--- config.mk ---
export PLATFORM = ihp-sg13g2
export DESIGN_NAME = mem_arbiter_flat
export DESIGN_NICKNAME = d
export VERILOG_FILES = /design/src/rtl/cpu_types_pkg.sv /design/src/rtl/mem_arbiter_if.sv /design/src/rtl/mem_arbiter.sv /design/src/flat_wrapper.sv
export SDC_FILE = /design/constraint.sdc
export NUM_CORES = 1
export LEC_CHECK = 0
export ABC_AREA = 1
export ABC_CLOCK_PERIOD_IN_PS = 1850
export BUFFER_PORTS_ARGS = -buffer_cell sg13g2_buf_2
export CORE_MARGIN = 22
export CORE_UTILIZATION = 51
export DETAILED_ROUTE_END_ITERATION = 12
export PLACE_DENSITY = 0.92
export SLEW_MARGIN = 20
export SYNTH_ARGS = -nofsm -noshare
export SYNTH_HDL_FRONTEND = slang
export SYNTH_SLANG_ARGS = --single-unit
export TNS_END_PERCENT = 10
--- constraint.sdc ---
create_clock -name CLK -period 1.85 [get_ports CLK]
set_input_delay 0.2775 -clock CLK [delete_from_list [all_inputs] [get_ports CLK]]
set_output_delay 0.2775 -clock CLK [all_outputs]
set_load 0.005 [all_outputs]
--- src/rtl/cpu_types_pkg.sv ---
`default_nettype none
// ============================================================================
//  Module   : cpu_types_pkg
//  Purpose  : Shared CPU type definitions: machine word, RAM handshake state
//             and the memory-arbiter FSM state encoding.
//  Ports    : none (package)
//  Revision : 1.0 - initial release
// ============================================================================
package cpu_types_pkg;

    localparam int c_WORD_W = 32;

    typedef logic [c_WORD_W-1:0] word_t;

    // Response code returned by the RAM/memory-control block each cycle.
    typedef enum logic [1:0] {
        FREE   = 2'd0,
        BUSY   = 2'd1,
        ACCESS = 2'd2,
        ERROR  = 2'd3
    } ramstate_t;

    // Memory arbiter FSM states.
    typedef enum logic [1:0] {
        IDLE    = 2'd0,
        IFETCH  = 2'd1,
        DACCESS = 2'd2
    } arb_state_t;

endpackage
`default_nettype wire

--- src/rtl/mem_arbiter_if.sv ---
`default_nettype none
// ============================================================================
//  Module   : mem_arbiter_if
//  Purpose  : Bundles the fetch-side, data-side and RAM-side signals of the
//             memory arbiter.
//  Ports    : fetch  - iREN, iaddr, halt (in to arbiter); ihit, iload (out)
//             data   - dREN, dWEN, daddr, dstore (in); dhit, dload (out)
//             RAM    - ramload, ramstate (in); ramREN, ramWEN, ramaddr,
//                      ramstore (out)
//             status - err, fault (out)
//             Modport arb is the arbiter view, modport tb the environment.
//  Revision : 1.0 - initial release
// ============================================================================
interface mem_arbiter_if;
    import cpu_types_pkg::*;

    // Instruction fetch side
    logic      iREN;
    word_t     iaddr;
    logic      ihit;
    word_t     iload;
    logic      halt;

    // Data side
    logic      dREN;
    logic      dWEN;
    word_t     daddr;
    word_t     dstore;
    logic      dhit;
    word_t     dload;

    // RAM side
    logic      ramREN;
    logic      ramWEN;
    word_t     ramaddr;
    word_t     ramstore;
    word_t     ramload;
    ramstate_t ramstate;

    // Status
    logic      err;
    logic      fault;

    modport arb (
        input  iREN, iaddr, halt,
        input  dREN, dWEN, daddr, dstore,
        input  ramload, ramstate,
        output ihit, iload, dhit, dload,
        output ramREN, ramWEN, ramaddr, ramstore,
        output err, fault
    );

    modport tb (
        output iREN, iaddr, halt,
        output dREN, dWEN, daddr, dstore,
        output ramload, ramstate,
        input  ihit, iload, dhit, dload,
        input  ramREN, ramWEN, ramaddr, ramstore,
        input  err, fault
    );

endinterface
`default_nettype wire

--- src/rtl/mem_arbiter.sv ---
`default_nettype none
// ============================================================================
//  Module   : mem_arbiter
//  Purpose  : Shares one single-ported RAM between instruction fetch and data
//             load/store. One transaction outstanding at a time, data wins
//             over fetch, one-cycle hit pulse back to the served requester.
//             Consecutive RAM errors are counted; exceeding MAX_RETRY sets a
//             sticky fault which blocks further fetch grants.
//  Ports    : CLK   - system clock, rising edge
//             nRST  - synchronous active-low reset
//             bus   - mem_arbiter_if.arb (fetch, data, RAM and status signals)
//  Params   : MAX_RETRY - consecutive ERROR responses tolerated before fault
//  Revision : 1.0 - initial release
// ============================================================================
module mem_arbiter
    import cpu_types_pkg::*;
#(
    parameter int MAX_RETRY = 3
) (
    input  logic       CLK,
    input  logic       nRST,
    mem_arbiter_if.arb bus
);

    // Counter must hold values up to MAX_RETRY and is at least 2 bits wide.
    localparam int c_CNT_W = ($clog2(MAX_RETRY + 1) > 2) ? $clog2(MAX_RETRY + 1) : 2;
    localparam logic [c_CNT_W-1:0] c_RETRY_LIMIT = c_CNT_W'(MAX_RETRY);

    arb_state_t         r_state;
    logic               r_ram_ren;
    logic               r_ram_wen;
    word_t              r_addr;
    word_t              r_store;
    logic [c_CNT_W-1:0] r_retry;
    logic               r_fault;

    logic               w_active;
    logic               w_access;
    logic               w_error;
    logic               w_data_req;
    logic               w_fetch_req;
    logic               w_ihit;
    logic               w_dhit;

    assign w_active    = (r_state != IDLE);
    assign w_access    = w_active && (bus.ramstate == ACCESS);
    assign w_error     = w_active && (bus.ramstate == ERROR);
    assign w_data_req  = bus.dREN | bus.dWEN;
    // Data grants ignore halt/fault; only fetch is gated by them.
    assign w_fetch_req = bus.iREN & ~bus.halt & ~r_fault;

    assign w_ihit = (r_state == IFETCH)  && (bus.ramstate == ACCESS);
    assign w_dhit = (r_state == DACCESS) && (bus.ramstate == ACCESS);

    // The RAM-side registers double as the latched request copy: they are
    // loaded on grant and cleared on completion, so IDLE drives all zeros.
    always_ff @(posedge CLK) begin
        if (!nRST) begin
            r_state   <= IDLE;
            r_ram_ren <= 1'b0;
            r_ram_wen <= 1'b0;
            r_addr    <= '0;
            r_store   <= '0;
            r_retry   <= '0;
            r_fault   <= 1'b0;
        end else begin
            case (r_state)
                IDLE: begin
                    if (w_data_req) begin
                        r_state   <= DACCESS;
                        r_ram_ren <= ~bus.dWEN;
                        r_ram_wen <= bus.dWEN;
                        r_addr    <= bus.daddr;
                        r_store   <= bus.dstore;
                    end else if (w_fetch_req) begin
                        r_state   <= IFETCH;
                        r_ram_ren <= 1'b1;
                        r_ram_wen <= 1'b0;
                        r_addr    <= bus.iaddr;
                        r_store   <= '0;
                    end
                end

                IFETCH, DACCESS: begin
                    // FREE/BUSY fall through and hold everything.
                    if (w_access || w_error) begin
                        r_state   <= IDLE;
                        r_ram_ren <= 1'b0;
                        r_ram_wen <= 1'b0;
                        r_addr    <= '0;
                        r_store   <= '0;
                    end
                    if (w_access) begin
                        r_retry <= '0;
                    end else if (w_error) begin
                        // Incrementing past the limit trips the fault instead.
                        if (r_retry >= c_RETRY_LIMIT) begin
                            r_fault <= 1'b1;
                            r_retry <= '0;
                        end else begin
                            r_retry <= r_retry + c_CNT_W'(1);
                        end
                    end
                end

                default: begin
                    r_state   <= IDLE;
                    r_ram_ren <= 1'b0;
                    r_ram_wen <= 1'b0;
                    r_addr    <= '0;
                    r_store   <= '0;
                end
            endcase
        end
    end

    assign bus.ramREN   = r_ram_ren;
    assign bus.ramWEN   = r_ram_wen;
    assign bus.ramaddr  = r_addr;
    assign bus.ramstore = r_store;

    assign bus.ihit  = w_ihit;
    assign bus.iload = w_ihit ? bus.ramload : '0;
    assign bus.dhit  = w_dhit;
    assign bus.dload = w_dhit ? bus.ramload : '0;

    assign bus.err   = w_error;
    assign bus.fault = r_fault;

endmodule
`default_nettype wire

--- src/flat_wrapper.sv ---
// flat-port wrapper written by rule: the top's interface ports become plain ports
module mem_arbiter_flat import cpu_types_pkg::*;
#(
    parameter int MAX_RETRY = 3
)
  (CLK, nRST, bus_iREN, bus_iaddr, bus_halt, bus_dREN, bus_dWEN, bus_daddr, bus_dstore, bus_ramload, bus_ramstate, bus_ihit, bus_iload, bus_dhit, bus_dload, bus_ramREN, bus_ramWEN, bus_ramaddr, bus_ramstore, bus_err, bus_fault);
  mem_arbiter_if bus_i ();
  input  logic CLK;
  input  logic nRST;
  input wire logic [$bits(bus_i.iREN)-1:0] bus_iREN;
  input wire logic [$bits(bus_i.iaddr)-1:0] bus_iaddr;
  input wire logic [$bits(bus_i.halt)-1:0] bus_halt;
  input wire logic [$bits(bus_i.dREN)-1:0] bus_dREN;
  input wire logic [$bits(bus_i.dWEN)-1:0] bus_dWEN;
  input wire logic [$bits(bus_i.daddr)-1:0] bus_daddr;
  input wire logic [$bits(bus_i.dstore)-1:0] bus_dstore;
  input wire logic [$bits(bus_i.ramload)-1:0] bus_ramload;
  input wire logic [$bits(bus_i.ramstate)-1:0] bus_ramstate;
  output wire logic [$bits(bus_i.ihit)-1:0] bus_ihit;
  output wire logic [$bits(bus_i.iload)-1:0] bus_iload;
  output wire logic [$bits(bus_i.dhit)-1:0] bus_dhit;
  output wire logic [$bits(bus_i.dload)-1:0] bus_dload;
  output wire logic [$bits(bus_i.ramREN)-1:0] bus_ramREN;
  output wire logic [$bits(bus_i.ramWEN)-1:0] bus_ramWEN;
  output wire logic [$bits(bus_i.ramaddr)-1:0] bus_ramaddr;
  output wire logic [$bits(bus_i.ramstore)-1:0] bus_ramstore;
  output wire logic [$bits(bus_i.err)-1:0] bus_err;
  output wire logic [$bits(bus_i.fault)-1:0] bus_fault;
  assign bus_i.iREN = bus_iREN;
  assign bus_i.iaddr = bus_iaddr;
  assign bus_i.halt = bus_halt;
  assign bus_i.dREN = bus_dREN;
  assign bus_i.dWEN = bus_dWEN;
  assign bus_i.daddr = bus_daddr;
  assign bus_i.dstore = bus_dstore;
  assign bus_i.ramload = bus_ramload;
  assign bus_i.ramstate = bus_ramstate;
  assign bus_ihit = bus_i.ihit;
  assign bus_iload = bus_i.iload;
  assign bus_dhit = bus_i.dhit;
  assign bus_dload = bus_i.dload;
  assign bus_ramREN = bus_i.ramREN;
  assign bus_ramWEN = bus_i.ramWEN;
  assign bus_ramaddr = bus_i.ramaddr;
  assign bus_ramstore = bus_i.ramstore;
  assign bus_err = bus_i.err;
  assign bus_fault = bus_i.fault;
  mem_arbiter #(.MAX_RETRY(MAX_RETRY)) u_core (.CLK(CLK), .nRST(nRST), .bus(bus_i));
endmodule
After elaboration in Yosys (flattened, before gate mapping)
Index checks and enable logic that the tools add are counted.
- bits in registers: 71
- bits of input ports: 136
- output and inout bits: 134
- logic and storage cells: 57
- add/sub/neg operators: 1
- magnitude comparators: 1
- equal/unequal tests: 6
- mux-type cells: 23
- bitwise gates (word level): 7
- reductions and logical operators: 12
- operator list (kind ; number):
    2-to-1 mux 32 bit ; 7
    one-hot mux 32 bit (2 select lines) ; 2
    2-to-1 mux 2 bit ; 6
    equality test 2 bit, second input constant ; 3
    2-to-1 mux 1 bit ; 5
    logical AND 1 bit ; 4
    NOT 1 bit ; 4
    one-hot mux 1 bit (2 select lines) ; 2
    one-hot mux 2 bit (2 select lines) ; 1
    AND reduction 2 bit ; 2
    AND reduction 4 bit ; 1
    nonzero test 2 bit ; 2
    inequality test 3 x 1 -> 1 bit, second input constant ; 1
    adder 2 x 1 -> 2 bit, second input constant ; 1
    AND 1 bit ; 2
    equality test 2 x 1 -> 1 bit, second input constant ; 1
    greater-or-equal comparator 2 bit, second input constant ; 1
    logical NOT 2 bit ; 1
    inequality test 2 x 1 -> 1 bit, second input constant ; 1
    OR reduction 2 bit ; 1
    logical OR 1 bit ; 1
    bitwise OR 1 bit ; 1

Logic depth before layout (Yosys ltp)
Gate-level depths: netlist of the first run.
- depth after elaboration: 6
- gate-level depth with buffers: 10

Worst setup path after synthesis of the first run
OpenSTA, ideal clock, no wires.
- kind: input-to-output
- from: input port bus_ramstate[0]
- to: output port bus_dload[10]
- arrival: 0.763 ns
- setup slack: 0.809 ns
- cell stages on the path: 6
- path through: inv_1 -> nand2_1 -> nor2_1 -> inv_1 -> buf_1 -> nor2_1
- word-level cells in the longest chain between the ends: 3
- RTL lines (what ; RTL line ; RTL):
    start: declaration ; flat_wrapper.sv:18 ; input wire logic [$bits(bus_i.ramstate)-1:0] bus_ramstate;
    equality test 2 bit ; mem_arbiter.sv:53 ; assign w_dhit = (r_state == DACCESS) && (bus.ramstate == ACCESS);
    logical AND 1 bit ; mem_arbiter.sv:53 ;
    named net bus_dhit ; flat_wrapper.sv:21 ; output wire logic [$bits(bus_i.dhit)-1:0] bus_dhit;
    2-to-1 mux 32 bit ; mem_arbiter.sv:125 ; assign bus.dload = w_dhit ? bus.ramload : '0;
    end: declaration ; flat_wrapper.sv:22 ; output wire logic [$bits(bus_i.dload)-1:0] bus_dload;
The timed path passes the listed nets, and every way through them passes these cells.

Final worst setup path of the first run
- from: register u_core.r_state[0]
- to: output port bus_dload[26]
- word-level cells in the longest chain between the ends: 3
- RTL lines (what ; RTL line ; RTL):
    start: declaration ; mem_arbiter.sv:29 ; arb_state_t r_state;
    start signal: assignment ; mem_arbiter.sv:59 ; r_state <= IDLE;
    start signal: assignment ; mem_arbiter.sv:70 ; r_state <= DACCESS;
    start signal: assignment ; mem_arbiter.sv:76 ; r_state <= IFETCH;
    equality test 2 bit ; mem_arbiter.sv:53 ;
    logical AND 1 bit ; mem_arbiter.sv:53 ;
    2-to-1 mux 32 bit ; mem_arbiter.sv:125 ;
Every way passes these cells.

==> results of run 1 <==
==> flip-flops by register name, summed over array words and instances, names as in the netlist <==
register and cells:
u_core.bus.fault 1, u_core.bus.ramREN 1, u_core.bus.ramWEN 1, u_core.bus.ramaddr 32, u_core.bus.ramstore 32, u_core.r_retry 2
u_core.r_state 2
==> where the power goes <==
group / internal, µW / switching, µW
clock: 665 / 439
sequential: 2320 / 58.4
combinational: 445 / 496
total: 3430 / 993
==> placed cells by master (no fill, tap or decap) <==
master / instances
nand2_1: 180
nand3b_1: 1
o21ai_1: 1
buf_4: 1
tiehi: 71
nand3_1: 31
inv_2: 1
nor2_1: 157
nand2b_1: 2
nor3_1: 4
buf_1: 53
nor2b_1: 102
nand2_2: 5
nor2_2: 6
buf_8: 16
a21oi_1: 7
inv_1: 88
dfrbpq_1: 71
buf_2: 275
==> per-layer routing <==
layer	wire (µm)	vias up	GRT usage, %
Metal2	11400	2121	25.9
Metal1	-	2764	-
Metal3	11300	74	17.5
Metal4	651	0	0.159
Metal5	0	-	0
==> stage by stage <==
stage               instance area, µm²  total power, µW  setup WS [ns]  hold slack [ns]
floorplan                         8770             2960          0.809            0.272
global placement                 11200             3310          0.449            0.294
detailed placement               11200             3340          0.389            0.296
CTS                              11700             4460          0.178            0.144
global route                     11700             4650         0.0597            0.148
finish                           11700             4430          0.167            0.161
==> worst reg2reg max path: cells and delay by family (launching register included) <==
| family | cells | stage delay, ns |
|---|---|---|
| simple gates | 6 | 0.49 |
| flops | 1 | 0.21 |
| buf+inv | 4 | 0.61 |
==> worst paths after layout <==
path	from	cells past startpoint	slack [ns]	end
max	u_core.r_state[0]	8	0.17	bus_dload[26]
min	nRST	3	0.16	u_core.bus.ramaddr[22]
min reg2reg	u_core.bus.ramstore[19]	2	0.31	u_core.bus.ramstore[19]
max reg2reg	u_core.r_state[1]	10	0.44	u_core.bus.ramstore[26]
==> cell families (layout without fill, tap and decap cells) <==
family | Yosys count | in the layout | share of synthesized area (%)
flops | 71 | 71 | 42.1
other cells | 1 | 71 | 0.0878
compound gates | 8 | 8 | 0.878
buf+inv | 120 | 434 | 10.5
simple gates | 488 | 488 | 46.5
==> final cells by class <==
cell class	count	area (µm²)	share of cell area (%)
clock inverter	9	49.0	0.420
multi-input combinational	496	3910	33.5
inverter	80	437	3.75
sequential	71	3480	29.8
tie	71	515	4.42
timing repair buffer	328	2880	24.7
clock buffer	17	392	3.36
==> results.json, run 1 <==
{
  "dp.cells": 1046,
  "area_growth_pct": 41.1,
  "worstPathRequired_ns": 1.57,
  "netlist_area_um2": 8260,
  "yosys.area.top_type": "dfrbpq_1",
  "nWellTaps": 0,
  "period_needed_ns": 1.68,
  "antenna_found_initial": 0,
  "nNetsFinal": 1201,
  "die_w_um": 171,
  "cts_tree": "built",
  "finalHoldViolations": 0,
  "clock_sinks": 71,
  "yosysWarningCount": 1,
  "post-cts-setup-buffers": 0,
  "cpLargestDelayFamily": "buffers and inverters",
  "hold_class": "input port to register",
  "ys_seq_area_share_pct": 42.1,
  "gp_routability_congestion": 0.627,
  "yosys-top-cells-count": "180 x nand2_1, 157 x nor2_1, 102 x nor2b_1",
  "clk_latency_ns": 0.33,
  "synthCells": 688,
  "grtUsageTotal_pct": 10.6,
  "worst_slew_pin_slew_ns": 0.224,
  "arrival_ns": 1.41,
  "post-route-util_pct": 73.5,
  "h-tree-depth": 4,
  "slew_viol_final": 0,
  "yosys.cell_count.top_type": "nand2_1",
  "numCtsBuffers": 17,
  "nFillCells": 848,
  "fin_skew_ns": 0.00647,
  "drv_fanout": 1,
  "drt_iter0_markers": 180,
  "wl_um": 23400,
  "vias": 4959,
  "clock_path_buffers": 2,
  "avgSynthCellArea_um2": 12.0,
  "die_area_um2": 29300,
  "drc": 0,
  "synth_cell_types": 19,
  "drive_above_1_share_pct": 28.4,
  "crit_chain": "inv_2 -> nand2_1 -> nor2_1 -> inv_1 -> buf_1 -> buf_1 -> nor2_1 -> buf_2",
  "root_buffer": "buf_4",
  "critPathLaunchType": "register",
  "crit_type": "register to output port",
  "antenna_left": 0,
  "power_density_nw_per_um2": 380,
  "die_y_um": 171,
  "first_global_vias": 4982,
  "ys_ff_latch": 71,
  "cpPeakStageDelay_ns": 0.20,
  "grt_pass1_wl_um": 34400,
  "first_pass_iters": 4,
  "fin_cells": 1072,
  "vdd_drop_max_mv": 6.85,
  "num_rows": 33,
  "grt_max_degree": 17,
  "coreArea_um2": 15900,
  "max_slew_margin_pct": 91.1,
  "vias_per_cell": 4.63,
  "status": "finished with violations",
  "ctsHoldBuffers": 0,
  "io_pins": 270,
  "setup_tns_ns": 0,
  "critPathSlowestCell": "dfrbpq_1",
  "n_antenna_cell": 0,
  "synth_flop_cell": "dfrbpq_1",
  "finalSetupViolCount": 0,
  "grt_overflow": 0,
  "maxCapViolations": 0,
  "cp_max_fo": 8,
  "fin_crit_sh_pct": 91.0,
  "synth_top_area_share_pct": 42.1,
  "initial_core_util_pct": 52.1,
  "cts_resized": 0,
  "wire_per_inst_um": 21.8,
  "rsz0062_at_grt": "false",
  "max_freq_ghz": 0.594,
  "io_buffers": 269,
  "synthTopCellsByArea": "dfrbpq_1 42%, nand2_1 16%, nor2_1 14%",
  "clk_pin_slew_worst_paths_ns": 0.03,
  "end_kind": "output port",
  "leakagePower_uw": 0.325,
  "cp.buffers_inverters": 5,
  "dpl.hpwl_um": 19700,
  "failed_checks": "fanout limit"
}
Power figures use the tool's default switching activity.
==> run 2, diff against run 1 <==
--- a/config.mk
+++ b/config.mk
@@ -7,7 +7,7 @@
 export LEC_CHECK = 0
 export ABC_AREA = 1
 export ABC_CLOCK_PERIOD_IN_PS = 1850
-export BUFFER_PORTS_ARGS = -buffer_cell sg13g2_buf_2
+export BUFFER_PORTS_ARGS = -buffer_cell sg13g2_buf_4
 export CORE_MARGIN = 22
 export CORE_UTILIZATION = 51
 export DETAILED_ROUTE_END_ITERATION = 12
==> run 2 against run 1 <==
Against the previous run:
- maximum frequency fell by 1.4%
- clock skew down 0.0015 ns
- largest power group unchanged
- highest routed layer is now Metal5
- the run still ends with fanout limit unresolved
- cell count hardly changed
- count of clock-buffer cells in the layout unchanged
- critical endpoint is now bus_iload[4]
==> results.json, run 2 (synthesis gave the netlist of run 1 again) <==
{
  "first_global_vias": 5133,
  "clockPowerShare_pct": 24.0,
  "nFillCells": 701,
  "cp-startpoint": "u_core.r_state[1]",
  "power_density_nw_per_um2": 350,
  "die_w_um": 171,
  "setup_tns_ns": 0,
  "hold_start": "nRST",
  "final_common_cell": "buf_4",
  "failed_checks": "fanout limit",
  "postLayoutCellArea_um2": 13100,
  "status": "finished with violations",
  "power.switching_uw": 1010,
  "fin_crit_sh_pct": 92.2,
  "ctsHoldBuffers": 0,
  "max_slew_margin_pct": 92.1,
  "critPathLaunchType": "register",
  "h-tree-depth": 4,
  "clk_latency_ns": 0.33,
  "io_pins": 270,
  "nNetsFinal": 1202,
  "combPwrFrac_pct": 23.9,
  "grt_max_degree": 17,
  "multi_input_area_um2": 3910,
  "area_growth_pct": 58.8,
  "period_needed_ns": 1.71,
  "vias_per_cell": 4.66,
  "n_antenna_cell": 0,
  "drc": 0,
  "drt_iter0_markers": 255,
  "metal4_usage_pct": 0,
  "power_frac_seq_pct": 52.1,
  "dpl.hpwl_um": 21400,
  "final_cell_mix": "270 x buf_4, 180 x nand2_1, 157 x nor2_1, 102 x nor2b_1, 88 x inv_1",
  "r2r_cells": 10,
  "postPlaceCellArea_um2": 12700,
  "die_area_um2": 29300,
  "critPathSlowestCell": "dfrbpq_1",
  "drv_fanout": 1,
  "post-place-ws_ns": 0.388,
  "arrival_ns": 1.43,
  "rsz0062_at_grt": "false",
  "vdd_drop_max_mv": 5.85,
  "post-route-util_pct": 82.7,
  "r2r_start": "u_core.r_state[1]",
  "grt-busiest-layer": "Metal2",
  "vias": 5002,
  "grt_pass1_wl_um": 36800,
  "cts_resized": 0,
  "clk_pin_slew_worst_paths_ns": 0.03,
  "maxCapViolations": 0,
  "num_rows": 33,
  "grtUsageTotal_pct": 11.4,
  "grt_overflow": 0,
  "root_buffer": "buf_4",
  "hold_class": "input port to register",
  "die_y_um": 171,
  "crit_type": "register to output port",
  "max_freq_ghz": 0.586,
  "sw_frac_of_total_pct": 22.0,
  "finalSetupViolCount": 0,
  "slew_viol_final": 0,
  "wl_um": 24700,
  "end_kind": "output port",
  "worst_slack_ns": 0.144,
  "worst_slew_pin_slew_ns": 0.199,
  "first_pass_iters": 5,
  "antenna_left": 0,
  "total_power_uw": 4590,
  "numCtsBuffers": 17,
  "post-cts-setup-buffers": 0,
  "whs_path_depth": 3,
  "wire_per_inst_um": 23.0,
  "drive_above_1_share_pct": 28.0,
  "cp_max_fo": 8,
  "initial_core_util_pct": 52.1,
  "nWellTaps": 0,
  "clock_path_buffers": 2,
  "cts_tree": "built",
  "seqCellArea_um2": 3480,
  "finalHoldViolations": 0,
  "globalRoutemetal3Util_pct": 18.6,
  "use_metal2_pct": 28.0,
  "internal-power_uw": 3580,
  "crit_chain": "inv_1 -> nand2_1 -> nor2_1 -> inv_1 -> buf_1 -> buf_1 -> nor2_1 -> buf_4",
  "leakagePower_uw": 0.284,
  "worstPathRequired_ns": 1.57,
  "cpPeakStageDelay_ns": 0.21,
  "gp_routability_congestion": 0.625,
  "antenna_found_initial": 0,
  "clock_sinks": 71,
  "io_buffers": 269,
  "coreArea_um2": 15900,
  "fin_skew_ns": 0.00500
}
run 2: per-layer routing:
layer	routed length, µm	vias up
Metal4	631	2
Metal3	11900	93
Metal5	3	-
Metal2	12100	2143
Metal1	-	2764
run 2: power by group through the flow:
| stage | Sequential, µW | Clock, µW | Combinational [µW] |
|---|---|---|---|
| detailed placement | 2410 | 0 | 1090 |
| finish | 2390 | 1100 | 1100 |
| floorplan | 2400 | 0 | 556 |
| CTS | 2390 | 1120 | 1100 |
| global placement | 2410 | 0 | 1070 |
| global route | 2410 | 1180 | 1220 |
run 2: path summary, 6_finish.rpt:
kind	end	slack [ns]
worst max register to register	u_core.bus.ramstore[27]	0.44
worst min-delay path	u_core.bus.ramstore[17]	0.13
worst max-delay path	bus_iload[4]	0.14
worst min register to register	u_core.r_retry[0]	0.31
run 2: layout make-up:
cell class | count | area share, %
Timing Repair Buffer | 329 | 33.1
Multi-Input combinational cell | 496 | 29.8
Sequential cell | 71 | 26.5
Tie cell | 71 | 3.93
Inverter | 80 | 3.33
Clock buffer | 17 | 2.99
Clock inverter | 9 | 0.373
run 2: worst max-delay path, delay by kind of cell (launching register included):
family / cells / cell delay (ns)
simple gates: 3 / 0.34
buf+inv: 5 / 0.55
flops: 1 / 0.21
run 2: through the flow:
step           hold slack, ns  instances
3_3_place_gp            0.296       1047
6_report                0.131       1073
2_1_floorplan           0.272        758
4_1_cts                 0.123       1073
3_5_place_dp            0.296       1047
5_1_grt                 0.115       1073
==> run 3, diff against run 2 <==
--- a/config.mk
+++ b/config.mk
@@ -12,6 +12,7 @@
 export CORE_UTILIZATION = 51
 export DETAILED_ROUTE_END_ITERATION = 12
 export PLACE_DENSITY = 0.92
+export RECOVER_POWER = 25
 export SLEW_MARGIN = 20
 export SYNTH_ARGS = -nofsm -noshare
 export SYNTH_HDL_FRONTEND = slang
==> run 3 against run 2 <==
Against the previous run:
- the run still ends with fanout limit unresolved
- register-to-register slack got worse by 0.04 ns
- via count is 0.52% higher
- design area down 0.32%
- combinational power about the same
- utilization down 0.26 points
- hold slack better by 0.0019 ns
- cell count stayed put
- critical path depth is the same
- maximum frequency about the same
- global-route usage unchanged
- clock skew about the same
- largest power group unchanged
- highest routed layer unchanged
==> results.json, run 3 (synthesis gave the netlist of run 1 again) <==
{
  "period_needed_ns": 1.70,
  "metal4_usage_pct": 0,
  "numCtsBuffers": 17,
  "die_area_um2": 29300,
  "nNetsFinal": 1202,
  "crit_type": "register to output port",
  "grtUsageTotal_pct": 11.4,
  "max_freq_ghz": 0.587,
  "drive_above_1_share_pct": 23.3,
  "clk_pin_slew_worst_paths_ns": 0.03,
  "power.switching_uw": 1000,
  "clockPowerShare_pct": 24.2,
  "wire_per_inst_um": 23.1,
  "n_antenna_cell": 0,
  "grt-busiest-layer": "Metal2",
  "vias_per_cell": 4.69,
  "total_power_uw": 4550,
  "io_pins": 270,
  "end_kind": "output port",
  "antenna_found_initial": 0,
  "grt_pass1_wl_um": 36800,
  "failed_checks": "fanout limit",
  "h-tree-depth": 4,
  "arrival_ns": 1.43,
  "rsz0062_at_grt": "false",
  "cp_max_fo": 8,
  "cpLargestDelayFamily": "buffers and inverters",
  "critPathLaunchType": "register",
  "power_frac_seq_pct": 52.3,
  "status": "finished with violations",
  "ctsHoldBuffers": 0,
  "hold_class": "input port to register",
  "critPathSlowestCell": "dfrbpq_1",
  "drt_iter0_markers": 252,
  "internal-power_uw": 3550,
  "worstPathRequired_ns": 1.57,
  "die_w_um": 171,
  "grt_overflow": 0,
  "clock_sinks": 71,
  "root_buffer": "buf_4",
  "use_metal2_pct": 28.0,
  "cpPeakStageDelay_ns": 0.21,
  "clock_path_buffers": 2,
  "finalHoldViolations": 0,
  "cts_resized": 0,
  "num_rows": 33,
  "cts_tree": "built",
  "maxCapViolations": 0,
  "sw_frac_of_total_pct": 22.0,
  "finalSetupViolCount": 0,
  "final_cell_mix": "222 x buf_4, 181 x nand2_1, 157 x nor2_1, 102 x nor2b_1, 89 x inv_1",
  "crit_chain": "inv_1 -> nand2_1 -> nor2_1 -> inv_1 -> buf_1 -> buf_1 -> nor2_1 -> buf_4",
  "first_global_vias": 5133,
  "first_pass_iters": 4,
  "antenna_left": 0,
  "io_buffers": 269,
  "globalRoutemetal3Util_pct": 18.6,
  "drv_fanout": 1,
  "fin_crit_sh_pct": 92.1,
  "nWellTaps": 0,
  "setup_tns_ns": 0,
  "leakagePower_uw": 0.277,
  "initial_core_util_pct": 52.1,
  "gp_routability_congestion": 0.625,
  "power_density_nw_per_um2": 348,
  "worst_slew_pin_slew_ns": 0.305,
  "grt_max_degree": 17,
  "vias": 5028,
  "die_y_um": 171,
  "fin_skew_ns": 0.00505,
  "final_common_cell": "buf_4",
  "slew_viol_final": 0,
  "clk_latency_ns": 0.33,
  "dpl.hpwl_um": 21400,
  "drc": 0,
  "coreArea_um2": 15900,
  "wl_um": 24800,
  "post-cts-setup-buffers": 0,
  "cp.buffers_inverters": 5,
  "max_slew_margin_pct": 87.9,
  "vdd_drop_max_mv": 7.00,
  "area_growth_pct": 58.3,
  "combPwrFrac_pct": 23.5
}
==> run 3: changes by cell type in the layout (fill, tap and decap cells not counted) <==
| cell | before | now |
|---|---|---|
| inv_1 | 88 | 89 |
| buf_4 | 270 | 222 |
| buf_1 | 58 | 63 |
| nand2_2 | 5 | 4 |
| dlygate4sd2_1 | 0 | 43 |
| inv_2 | 1 | 0 |
| nand2_1 | 180 | 181 |
==> run 3: per-stage QoR <==
step | instance area (µm²) | std cells | utilization, % | setup slack, ns | hold WS [ns]
floorplan | 8770 | 758 | - | 0.809 | 0.272
global placement | 12700 | 1047 | 80.0 | 0.462 | 0.296
detailed placement | 12700 | 1047 | 80.0 | 0.388 | 0.296
CTS | 13100 | 1073 | 82.7 | 0.148 | 0.123
global route | 13100 | 1073 | 82.5 | 0.00910 | 0.115
finish | 13100 | 1073 | 82.5 | 0.145 | 0.133
==> run 3: final cells by class <==
cell class | instances | area, µm²
inverters | 80 | 435
repair buffers | 329 | 4310
clock buffers | 17 | 392
clock inverters | 9 | 49.0
flip-flops and latches | 71 | 3480
fillers | 706 | 2780
multi-input cells | 496 | 3910
tie cells | 71 | 515
==> run 3: power groups by stage <==
stage	sequential (µW)	combinational, µW	clock (µW)
6_report	2380	1070	1100
5_1_grt	2390	1190	1180
4_1_cts	2390	1100	1120
3_5_place_dp	2410	1090	0
3_3_place_gp	2410	1070	0
2_1_floorplan	2400	556	0
==> run 3: routing by layer <==
layer	vias up	wire, µm
Metal4	2	563
Metal5	-	7
Metal3	105	12000
Metal1	2764	-
Metal2	2157	12200
==> run 3: tightest hold or removal path, cell delays in order <==
cell and delay (ns):
buf_4 0.08, nand2_1 0.04, nor2_1 0.03
==> run 3: worst paths after layout <==
| kind | start | end | slack [ns] | cells past startpoint |
|---|---|---|---|---|
| worst max-delay path | u_core.r_state[1] | bus_iload[4] | 0.15 | 8 |
| worst min-delay path | nRST | u_core.bus.ramstore[17] | 0.13 | 3 |
| worst max register to register | u_core.r_state[0] | u_core.bus.ramstore[27] | 0.40 | 10 |
| worst min register to register | u_core.bus.ramstore[21] | u_core.bus.ramstore[21] | 0.31 | 2 |
